### src/rtl/jkchk_sat_counter.sv
// Saturating up-counter: clr wins, freeze holds, stops at all-ones.
// Latency: count reflects inc one edge later; no backpressure.
module jkchk_sat_counter #(
  parameter int W = 16
) (
  input  logic         clk,
  input  logic         rst_n,
  input  logic         inc,
  input  logic         clr,
  input  logic         freeze,
  output logic [W-1:0] count
);

  always_ff @(posedge clk or negedge rst_n) begin
    if (!rst_n) begin
      count <= '0;
    end else if (clr) begin
      count <= '0;
    end else if (inc && !freeze && (count != '1)) begin
      count <= count + W'(1);
    end
  end

endmodule

### config.mk
export PLATFORM = asap7
export DESIGN_NAME = jkchk_sat_counter
export DESIGN_NICKNAME = d
export VERILOG_FILES = /design/src/rtl/jkchk_sat_counter.sv
export SDC_FILE = /design/constraint.sdc
export NUM_CORES = 1
export LEC_CHECK = 0
export BUFFER_PORTS_ARGS = -buffer_cell BUFx4_ASAP7_75t_R
export CAP_MARGIN = 20
export CORE_MARGIN = 1
export CORE_UTILIZATION = 38
export CORNER = TC
export CTS_BUF_LIST = BUFx8_ASAP7_75t_R
export DETAILED_ROUTE_END_ITERATION = 7
export PLACE_DENSITY = 0.6
export REMOVE_ABC_BUFFERS = 1
export SETUP_SLACK_MARGIN = 20.0
export SLEW_MARGIN = 5
export SYNTH_ARGS = -nofsm -noshare
export SYNTH_HDL_FRONTEND = slang
export SYNTH_SLANG_ARGS = --single-unit
### constraint.sdc
# times in ps, capacitances in fF
create_clock -name clk -period 370 [get_ports clk]
set_input_delay 55.5 -clock clk [delete_from_list [all_inputs] [get_ports clk]]
set_output_delay 55.5 -clock clk [all_outputs]
set_load 1 [all_outputs]
==> results of run 1 <==
-- layout by cell type (no fill, tap or decap) --
cell | netlist | final
BUFx4 | 0 | 20
INVx1 | 18 | 18
DFFASRHQNx1 | 16 | 16
TIEHIx1 | 1 | 16
OAI21x1 | 8 | 8
OA211x2 | 6 | 6
OR2x2 | 5 | 5
OR4x1 | 5 | 5
AND3x1 | 5 | 5
OR3x1 | 4 | 4
NAND2x1 | 4 | 4
BUFx8 | 0 | 4
OR4x2 | 2 | 2
AO21x1 | 2 | 2
AND2x2 | 2 | 2
OR5x1 | 2 | 2
XNOR2x1 | 2 | 2
NOR3x1 | 1 | 1
NOR2x1 | 1 | 1
XNOR2x2 | 1 | 1
AND3x2 | 1 | 1
AND2x4 | 1 | 1
AOI21x1 | 1 | 1
-- metal layers --
| layer | share of wire | track usage |
|---|---|---|
| M7 | 0 | 0 |
| M6 | 0 | 0 |
| M5 | 0.053 | 0.02398 |
| M4 | 0.053 | 0.01401 |
| M3 | 0.48 | 0.1013 |
| M2 | 0.40 | 0.1115 |
-- through the flow --
stage	hold WS (ps)	instance area (um^2)
detailed placement	63.10	16.48
global placement	63.47	16.48
global route	15.20	17.18
floorplan	34.34	13.21
finish	14.79	17.18
CTS	15.28	17.18
-- critical path: stages (launching register included) --
cell and delay (ps):
DFFASRHQNx1 74, OR4x2 62, OR2x2 35, OR5x1 61
OAI21x1 17, AND3x2 29
-- cell type report --
cell class / instances / share of cell area
Tie cell: 16 / 0.04075
Multi-Input combinational cell: 53 / 0.3294
Inverter: 18 / 0.04584
Clock buffer: 4 / 0.04075
Timing Repair Buffer: 20 / 0.1188
Sequential cell: 16 / 0.3531
Tap cell: 42 / 0.07131
-- path summary, 6_finish.rpt --
path,depth (start not counted),end,from,slack [ps]
setup / recovery,5,count[13],count[0],72
hold / removal,1,count[5],rst_n,15
setup reg to reg,5,count[13],count[0],72
hold reg to reg,1,count[15],count[15],65
max in group asynchronous,1,count[14],rst_n,342
min in group clk,2,count[15],clr,27
-- power breakdown --
part,internal (uW),switching [uW]
combinational,2.90,4.83
clock,36.5,17.5
sequential,28.6,0.592
total,68.0,23.0
-- kinds of logic after synthesis --
group / Yosys count / synth area share
xor+xnor: 3 / 0.04018
simple gates: 33 / 0.2537
flops: 16 / 0.4776
other cells: 1 / 0.003444
buf+inv: 20 / 0.07348
compound gates: 17 / 0.1515
==> key figures, run 1 <==
Outcome
  – Outcome: complete, no violations

Clock network
  – Hold-fix buffers, CTS: 0
  – Post-CTS Setup Bufs: 0
  – Clock transition at the registers of the reported paths: 14 ps
  – TritonCTS clock tree: built
  – H-Tree Level Count: 1
  – Skew-Pair Late Insertion Delay: 44 ps
  – CTS Buf Count: 3
  – CTS max path bufs: 2
  – CTS Root Cell: BUFx8
  – Clk sink count: 16
  – Resized cells post-CTS: 0

Placed design
  – IO buf count: 20
  – Cells after DPL: 165
  – Post-Place Worst Slack: 74.34 ps
  – Placer Congestion: 0.4974
  – Placed wire-length estimate: 174.6 um

Finish
  – Share of layout cells above drive strength 1: 0.3307
  – Non-filler cells in the finished layout: 169
  – Area of the multi-input gates: 5.657 um^2
  – Reg with most FFs: count
  – Number of diodes: 0
  – Final core occ: 0.5292
  – Biggest regs: count x16
  – Max FFs per register: 16
  – Total Nets Final: 133
  – Synth-to-layout area growth: 35.25%
  – Filler Cell Count: 187
  – Register Area: 6.065 um^2

GRT
  – Gr usage total: 0.05092
  – Largest net degree at the start of global routing: 17
  – Grt ovf: 0
  – Vias in the first global route: 919
  – Global-route wire length before repair: 389 um

Timing
  – Finish-stage setup viols: 0
  – Fmax: 3.356 GHz
  – Rel. slew slack: 0.6854
  – Final WS setup: 72.02 ps
  – Max Clock Skew: 1.595 ps
  – Slew Viols, Final: 0
  – Worst-Margin Slew: 100.7 ps
  – Post-route setup TNS: 0 ps
  – Fin crit period: 298.0 ps
  – Hold Fails Final Rpt: 0
  – Crit share post-route: 0.8054
  – Unrepaired setup endpoints after global routing: no

Routing
  – Iter 0 DRT Violations: 30
  – Drt drc: 0
  – DRT antenna net count: 0
  – Average wire per standard cell: 1.343 um
  – M2 wire length: 91 um
  – Detailed Routing Iterations Pass 1: 3
  – Vias/cell: 5.343
  – Vias: 903
  – Drt total wl: 227 um
  – Routed M3 length: 110 um
  – M4 wire len: 12 um

Synthesis
  – Yosys top cell area share: 0.4776
  – Asr flop ratio synth: 1.000
  – Synth cell count leaders: INVx1 (18), DFFASRHQNx1 (16), OAI21x1 (8)
  – #FFs+latches synth: 16
  – Ys Warns: 1
  – Distinct cells, synth: 22
  – Top-count cell post-synth: INVx1
  – Synth top area cells: DFFASRHQNx1 (48%), OAI21x1 (7.3%), INVx1 (6.2%), OA211x2 (5.5%), OR4x1 (4.0%)
  – Seq/Total Area, Yosys: 0.4776
  – Post-Synthesis Cells: 90
  – Syn_area_per_cell: 0.1411 um^2
  – Post-synth top area cell: DFFASRHQNx1
  – Mapped Area: 12.70 um^2
  – Top_reg_cell synth: DFFASRHQNx1

Run
  – # Max-Cap Violations: 0

Setup path
  – WS Path Type: flip-flop to flip-flop
  – Critical Path AT: 324 ps
  – Worst Setup End Kind: flip-flop
  – CP startpoint kind: flip-flop
  – Max Fanout on Critical Path: 6
  – WP data required: 396 ps

Pwr
  – Power Density: 5298 mW/mm^2
  – Leak pwr: 0.01415 uW
  – Pwr Total: 91.00 uW
  – Maximum vdd drop: 2.532 mV

Floorplan
  – Die height: 7.780 um
  – Total core area: 32.46 um^2
  – Starting Density: 0.3913
  – Die X: 7.780 um
  – Die ar.: 60.53 um^2
  – IO Pins: 21
  – Cell Rows: 21

Worst hold path
  – Worst min-delay path class: input pin to asynchronous set/reset pin
No activity file was read; power rests on OpenSTA's default activity.
==> run 2, diff against run 1 <==
- clock period: 370 -> 290 ps (I/O delays scaled with it)
==> run 2 against run 1 <==
Net effect: final area grew 9.8%; die area is the same; combinational power grew 49%; setup slack lost 49 ps; fmax grew 11%; critical endpoint is now count[6]; largest cell class unchanged.
==> key figures, run 2 (synthesis results as in run 1) <==
Run
  – # Max-Cap Violations: 0 (unchanged)

Pwr
  – Pwr Total: 116.4 uW (+28%)
  – Int Power: 87.70 uW (+29%)
  – Clock share of power: 0.585 (-0.009)
  – Maximum vdd drop: 3.688 mV (+46%)
  – Logic pwr share: 0.099 (+0.014)
  – Power Density: 6168 mW/mm^2 (+16%)
  – Sw power: 28.65 uW (+25%)
  – Leak pwr: 0.01804 uW (+28%)
  – Switching Share: 0.2462 (-0.006058)
  – Flop pwr share: 0.316 (-0.005)

Setup path
  – Worst setup path start: count[0]
  – Worst Setup End Kind: flip-flop
  – Critical Path Sink: count[6]
  – WP data required: 316 ps (-80 ps)
  – Worst r2r dst: count[6]
  – FF-to-FF Start: count[0]
  – Max Fanout on Critical Path: 5 (-1)
  – Critical Path AT: 294 ps (-30 ps)
  – WS Path Type: flip-flop to flip-flop
  – R2R depth: 6 (+1)
  – R2R Setup Slk: 23 ps (-49 ps)
  – CP startpoint kind: flip-flop

Timing
  – Max Clock Skew: 1.521 ps (-0.07309 ps)
  – Slew Viols, Final: 0 (unchanged)
  – Worst-Margin Slew: 98.88 ps (-1.782 ps)
  – Hold Fails Final Rpt: 0 (unchanged)
  – Rel. slew slack: 0.6910 (+0.005569)
  – Finish-stage setup viols: 0 (unchanged)
  – Fin crit period: 267.4 ps (-30.63 ps)
  – Post-route setup TNS: 0 ps (unchanged)
  – WHS: 2.891 ps (-11.90 ps)
  – Crit share post-route: 0.9219 (+0.1165)
  – Fmax: 3.740 GHz (+11%)
  – Unrepaired setup endpoints after global routing: yes

Floorplan
  – Starting Density: 0.3913 (unchanged)
  – IO Pins: 21 (unchanged)
  – Cell Rows: 21 (unchanged)
  – Die height: 7.780 um (unchanged)
  – Die ar.: 60.53 um^2 (unchanged)
  – Die X: 7.780 um (unchanged)
  – Total core area: 32.46 um^2 (unchanged)

Finish
  – Max FFs per register: 16 (unchanged)
  – Number of diodes: 0 (unchanged)
  – Biggest regs: count x16
  – Synth-to-layout area growth: 48.57%
  – Share of layout cells above drive strength 1: 0.4315 (+0.1008)
  – Final Cell Area: 18.87 um^2 (+9.8%)
  – Reg with most FFs: count
  – Final core occ: 0.5813 (+0.05211)
  – Commonest non-fill, non-tap cell in the layout: BUFx4
  – Most frequent cells in the layout: BUFx4 (20), BUFx3 (19), INVx1 (18)
  – Total Nets Final: 152 (+14%)

Clock network
  – CTS Buf Count: 3 (unchanged)
  – Hold-fix buffers, CTS: 0 (unchanged)
  – CTS max path bufs: 2 (unchanged)
  – CTS Root Cell: BUFx8
  – Clk sink count: 16 (unchanged)
  – H-Tree Level Count: 1 (unchanged)
  – TritonCTS clock tree: built
  – Skew-Pair Late Insertion Delay: 44 ps (about the same)
  – Clock transition at the registers of the reported paths: 14 ps (about the same)

Placed design
  – IO buf count: 20 (unchanged)
  – Placer Congestion: 0.4939 (-0.70%)
  – Placed Area: 17.96 um^2 (+9.0%)
  – Placed wire-length estimate: 196.1 um (+12%)

GRT
  – Global-route wire length before repair: 412 um (+5.9%)
  – Vias in the first global route: 1009 (+9.8%)
  – Grt ovf: 0 (unchanged)
  – Largest net degree at the start of global routing: 17 (unchanged)
  – Gr usage total: 0.05436 (+0.003436)

Routing
  – Drt total wl: 240 um (+5.7%)
  – Detailed Routing Iterations Pass 1: 2 (-1)
  – Vias/cell: 5.324 (-0.35%)
  – Drt drc: 0 (unchanged)
  – Vias: 1001 (+11%)
  – DRT antenna net count: 0 (unchanged)
  – Iter 0 DRT Violations: 4 (-87%)
  – Average wire per standard cell: 1.277 um (-5.0%)

Worst hold path
  – Worst min-delay path class: input pin to asynchronous set/reset pin

Outcome
  – Outcome: complete, no violations
[run 2: power groups by stage]
stage	clock network, uW	logic [uW]	registers, uW
2_1_floorplan	0	5.61	38.0
3_3_place_gp	0	11.4	37.6
3_5_place_dp	0	11.5	37.6
4_1_cts	69.2	11.6	36.8
5_1_grt	71.6	12.2	36.8
6_report	68.0	11.5	36.8
[run 2: area by class of cell]
type / count / area (um^2)
tap: 42 / 1.225
fill: 198 / 13.59
clock buffer: 4 / 0.6998
sequential: 16 / 6.065
tie: 16 / 0.6998
multi-input combinational: 53 / 5.686
inverter: 18 / 0.7873
timing repair buffer: 39 / 3.703
[run 2: how the worst min path moves through the flow]
stage	start	to	slack, ps	cells past startpoint
floorplan	rst_n	count[0]	22	0
global placement	rst_n	count[4]	51	1
detailed placement	rst_n	count[4]	51	1
CTS	rst_n	count[4]	4	1
global route	rst_n	count[4]	4	1
finish	rst_n	count[4]	3	1
[run 2: metrics by stage]
| stage | instances | setup WS (ps) |
|---|---|---|
| after global placement | 182 | 24.10 |
| after floorplan | 103 | 4.258 |
| after CTS | 186 | 21.73 |
| after global routing | 188 | 18.16 |
| after detailed placement | 182 | 18.21 |
| final | 188 | 22.65 |
[run 2: per-layer routing]
metal	wire (um)	GRT usage	up-vias
M1	-	-	394
M2	88	0.1153	537
M3	124	0.1110	49
M4	15	0.01821	21
M5	12	0.02253	0
M6	0	0	0
M7	0	0	-
[run 2: worst max-delay path: stages (launching register included)]
cell and delay (ps):
DFFASRHQNx1 61, OR4x2 49, BUFx3 24, OR4x2 45
AO21x2 31, OAI21x1 12, OA211x2 27
[run 2: timing repair]
action,CTS,global route
endpoints found under the hold margin,0,0
pin swaps,0,1
setup endpoints to repair,3,3
setup buffers,0,2
gates resized for setup,1,1
==> run 3, diff against run 2 <==
- CORE_UTILIZATION: 38 -> 55
- PLACE_DENSITY: 0.6 -> 0.81
==> run 3 against run 2 <==
Net effect: combinational power hardly changed; setup slack got worse by 4.3 ps; hold slack gained 0.24 ps; via count grew 0.80%; flip-flop and latch count did not move; utilization up 26 points.
==> key figures, run 3 (synthesis results as in run 1) <==
Outcome
  – Outcome: complete, no violations

Floorplan
  – Cell Rows: 17 (-19%)
  – Die height: 6.805 um (-13%)
  – IO Pins: 21 (unchanged)
  – Die ar.: 46.31 um^2 (-23%)
  – Total core area: 21.81 um^2 (-33%)
  – Starting Density: 0.5822 (+0.1909)
  – Die X: 6.805 um (-13%)

Pwr
  – Sw power: 28.91 uW (+0.93%)
  – Flop pwr share: 0.315 (about the same)
  – Power Density: 6346 mW/mm^2 (+2.9%)
  – Switching Share: 0.2476 (+0.001435)
  – Int Power: 87.84 uW (+0.15%)
  – Leak pwr: 0.01747 uW (-3.2%)
  – Logic pwr share: 0.100 (about the same)
  – Clock share of power: 0.585 (about the same)
  – Maximum vdd drop: 3.463 mV (-6.1%)

Placed design
  – Placed wire-length estimate: 187.4 um (-4.4%)
  – Post-Place Worst Slack: 11.57 ps (-6.644 ps)
  – IO buf count: 20 (unchanged)
  – Placer Congestion: 0.5031 (+1.9%)

Routing
  – Iter 0 DRT Violations: 18 (+14)
  – Detailed Routing Iterations Pass 1: 3 (+1)
  – Vias/cell: 5.701 (+7.1%)
  – Routed M3 length: 125 um (+0.81%)
  – DRT antenna net count: 0 (unchanged)
  – M4 wire len: 23 um (+53%)
  – Drt total wl: 239 um (-0.42%)
  – Top sig layer: M5
  – Average wire per standard cell: 1.350 um (+5.8%)
  – M2 wire length: 79 um (-10%)
  – Drt drc: 0 (unchanged)
  – Vias: 1009 (+0.80%)

Setup path
  – Max Fanout on Critical Path: 6 (+1)
  – CP startpoint kind: flip-flop
  – Slowest CP cell: DFFASRHQNx1
  – Worst Setup End Kind: flip-flop
  – Critical Path AT: 298 ps (+4 ps)
  – WS Path Type: flip-flop to flip-flop
  – Cells along the critical path: OR4x2, OR2x2, OR5x1, OAI21x1, AND3x2
  – Worst path max stage delay: 63 ps (+2 ps)
  – WP data required: 316 ps (about the same)

Finish
  – Commonest non-fill, non-tap cell in the layout: BUFx4
  – Most frequent cells in the layout: BUFx4 (20), INVx1 (18), DFFASRHQNx1 (16), TIEHIx1 (16), BUFx3 (15)
  – Max FFs per register: 16 (unchanged)
  – Reg with most FFs: count
  – Number of diodes: 0 (unchanged)
  – Synth-to-layout area growth: 44.89%
  – Biggest regs: count x16
  – Share of layout cells above drive strength 1: 0.4056 (-0.02591)
  – Total Nets Final: 149 (-2.0%)

GRT
  – Grt ovf: 0 (unchanged)
  – Global-route wire length before repair: 407 um (-1.2%)
  – Gr usage total: 0.07283 (+0.01848)
  – Vias in the first global route: 968 (-4.1%)
  – Largest net degree at the start of global routing: 17 (unchanged)

Timing
  – Crit share post-route: 0.9366 (+0.01469)
  – Fin crit period: 271.6 ps (+4.260 ps)
  – Post-route setup TNS: 0 ps (unchanged)
  – Slew Viols, Final: 0 (unchanged)
  – Fmax: 3.682 GHz (-1.6%)
  – Max Clock Skew: 1.678 ps (+0.1564 ps)
  – Worst-Margin Slew: 96.96 ps (-1.915 ps)
  – Unrepaired setup endpoints after global routing: yes
  – Final WS setup: 18.39 ps (-4.260 ps)
  – Hold Fails Final Rpt: 0 (unchanged)
  – Rel. slew slack: 0.6970 (+0.005985)
  – Finish-stage setup viols: 0 (unchanged)

Clock network
  – Clk sink count: 16 (unchanged)
  – TritonCTS clock tree: built
  – Resized cells post-CTS: 0 (-1)
  – Skew-Pair Late Insertion Delay: 44 ps (about the same)
  – H-Tree Level Count: 1 (unchanged)
  – CTS Root Cell: BUFx8
  – Clock transition at the registers of the reported paths: 14 ps (about the same)
  – CTS max path bufs: 2 (unchanged)
  – Hold-fix buffers, CTS: 0 (unchanged)
  – CTS Buf Count: 3 (unchanged)

Worst hold path
  – Worst min-delay path class: input pin to asynchronous set/reset pin

Run
  – # Max-Cap Violations: 0 (unchanged)
==> run 3: changes by cell type in the layout (fill, tap and decap cells not counted) <==
cell,change
BUFx3,-4
AO21x1,+2
AO21x2,-2
BUFx6f,+1
==> run 3: path summary, 6_finish.rpt <==
kind | startpoint | to | slack (ps) | cells after the start
setup reg to reg | count[1] | count[13] | 18 | 5
hold / removal | rst_n | count[12] | 3 | 1
min in group clk | clr | count[15] | 15 | 2
max in group asynchronous | rst_n | count[15] | 275 | 1
hold reg to reg | count[15] | count[15] | 64 | 1
setup / recovery | count[1] | count[13] | 18 | 5
==> run 3: worst max-delay path, delay by kind of cell (launching register included) <==
kind / cells / cell delay [ps]
compound gates: 1 / 17
simple gates: 4 / 172
flops: 1 / 63
==> run 3: per-layer routing <==
| metal | up-vias | track usage |
|---|---|---|
| M1 | 389 | - |
| M2 | 544 | 0.1459 |
| M3 | 60 | 0.1542 |
| M4 | 16 | 0.02765 |
| M5 | 0 | 0.02829 |
| M6 | 0 | 0 |
| M7 | - | 0 |
==> run 3: metrics by stage <==
stage          hold slack, ps  utilization  total power (uW)  cells  area [um^2]
2_1_floorplan           22.34            -             43.62    103        13.21
3_3_place_gp            50.72       0.8075             49.06    172        17.61
3_5_place_dp            50.77       0.8075             49.25    172        17.61
4_1_cts                 3.553       0.8436             117.4    177        18.40
5_1_grt                 3.136       0.8436             119.8    177        18.40
6_report                3.131       0.8436             116.8    177        18.40
==> run 3: final cells by class <==
type	instances	area, um^2
sequential	16	6.065
multi-input combinational	53	5.657
timing repair buffer	36	3.499
fill	107	3.412
tap	34	0.9914
inverter	18	0.7873
clock buffer	4	0.6998
tie	16	0.6998
==> run 3: power by group through the flow <==
| stage | clock network (uW) | registers [uW] | logic (uW) |
|---|---|---|---|
| 3_3_place_gp | 0 | 37.6 | 11.5 |
| 6_report | 68.3 | 36.8 | 11.6 |
| 5_1_grt | 70.7 | 36.8 | 12.3 |
| 4_1_cts | 69.0 | 36.8 | 11.6 |
| 2_1_floorplan | 0 | 38.0 | 5.61 |
| 3_5_place_dp | 0 | 37.6 | 11.6 |
==> run 3: timing repair <==
| item | CTS | global route |
|---|---|---|
| setup buffers | 1 | 0 |
| hold endpoints to repair | 0 | 0 |
| endpoints found under the setup margin | 2 | 2 |
| pin swaps | 2 | 0 |
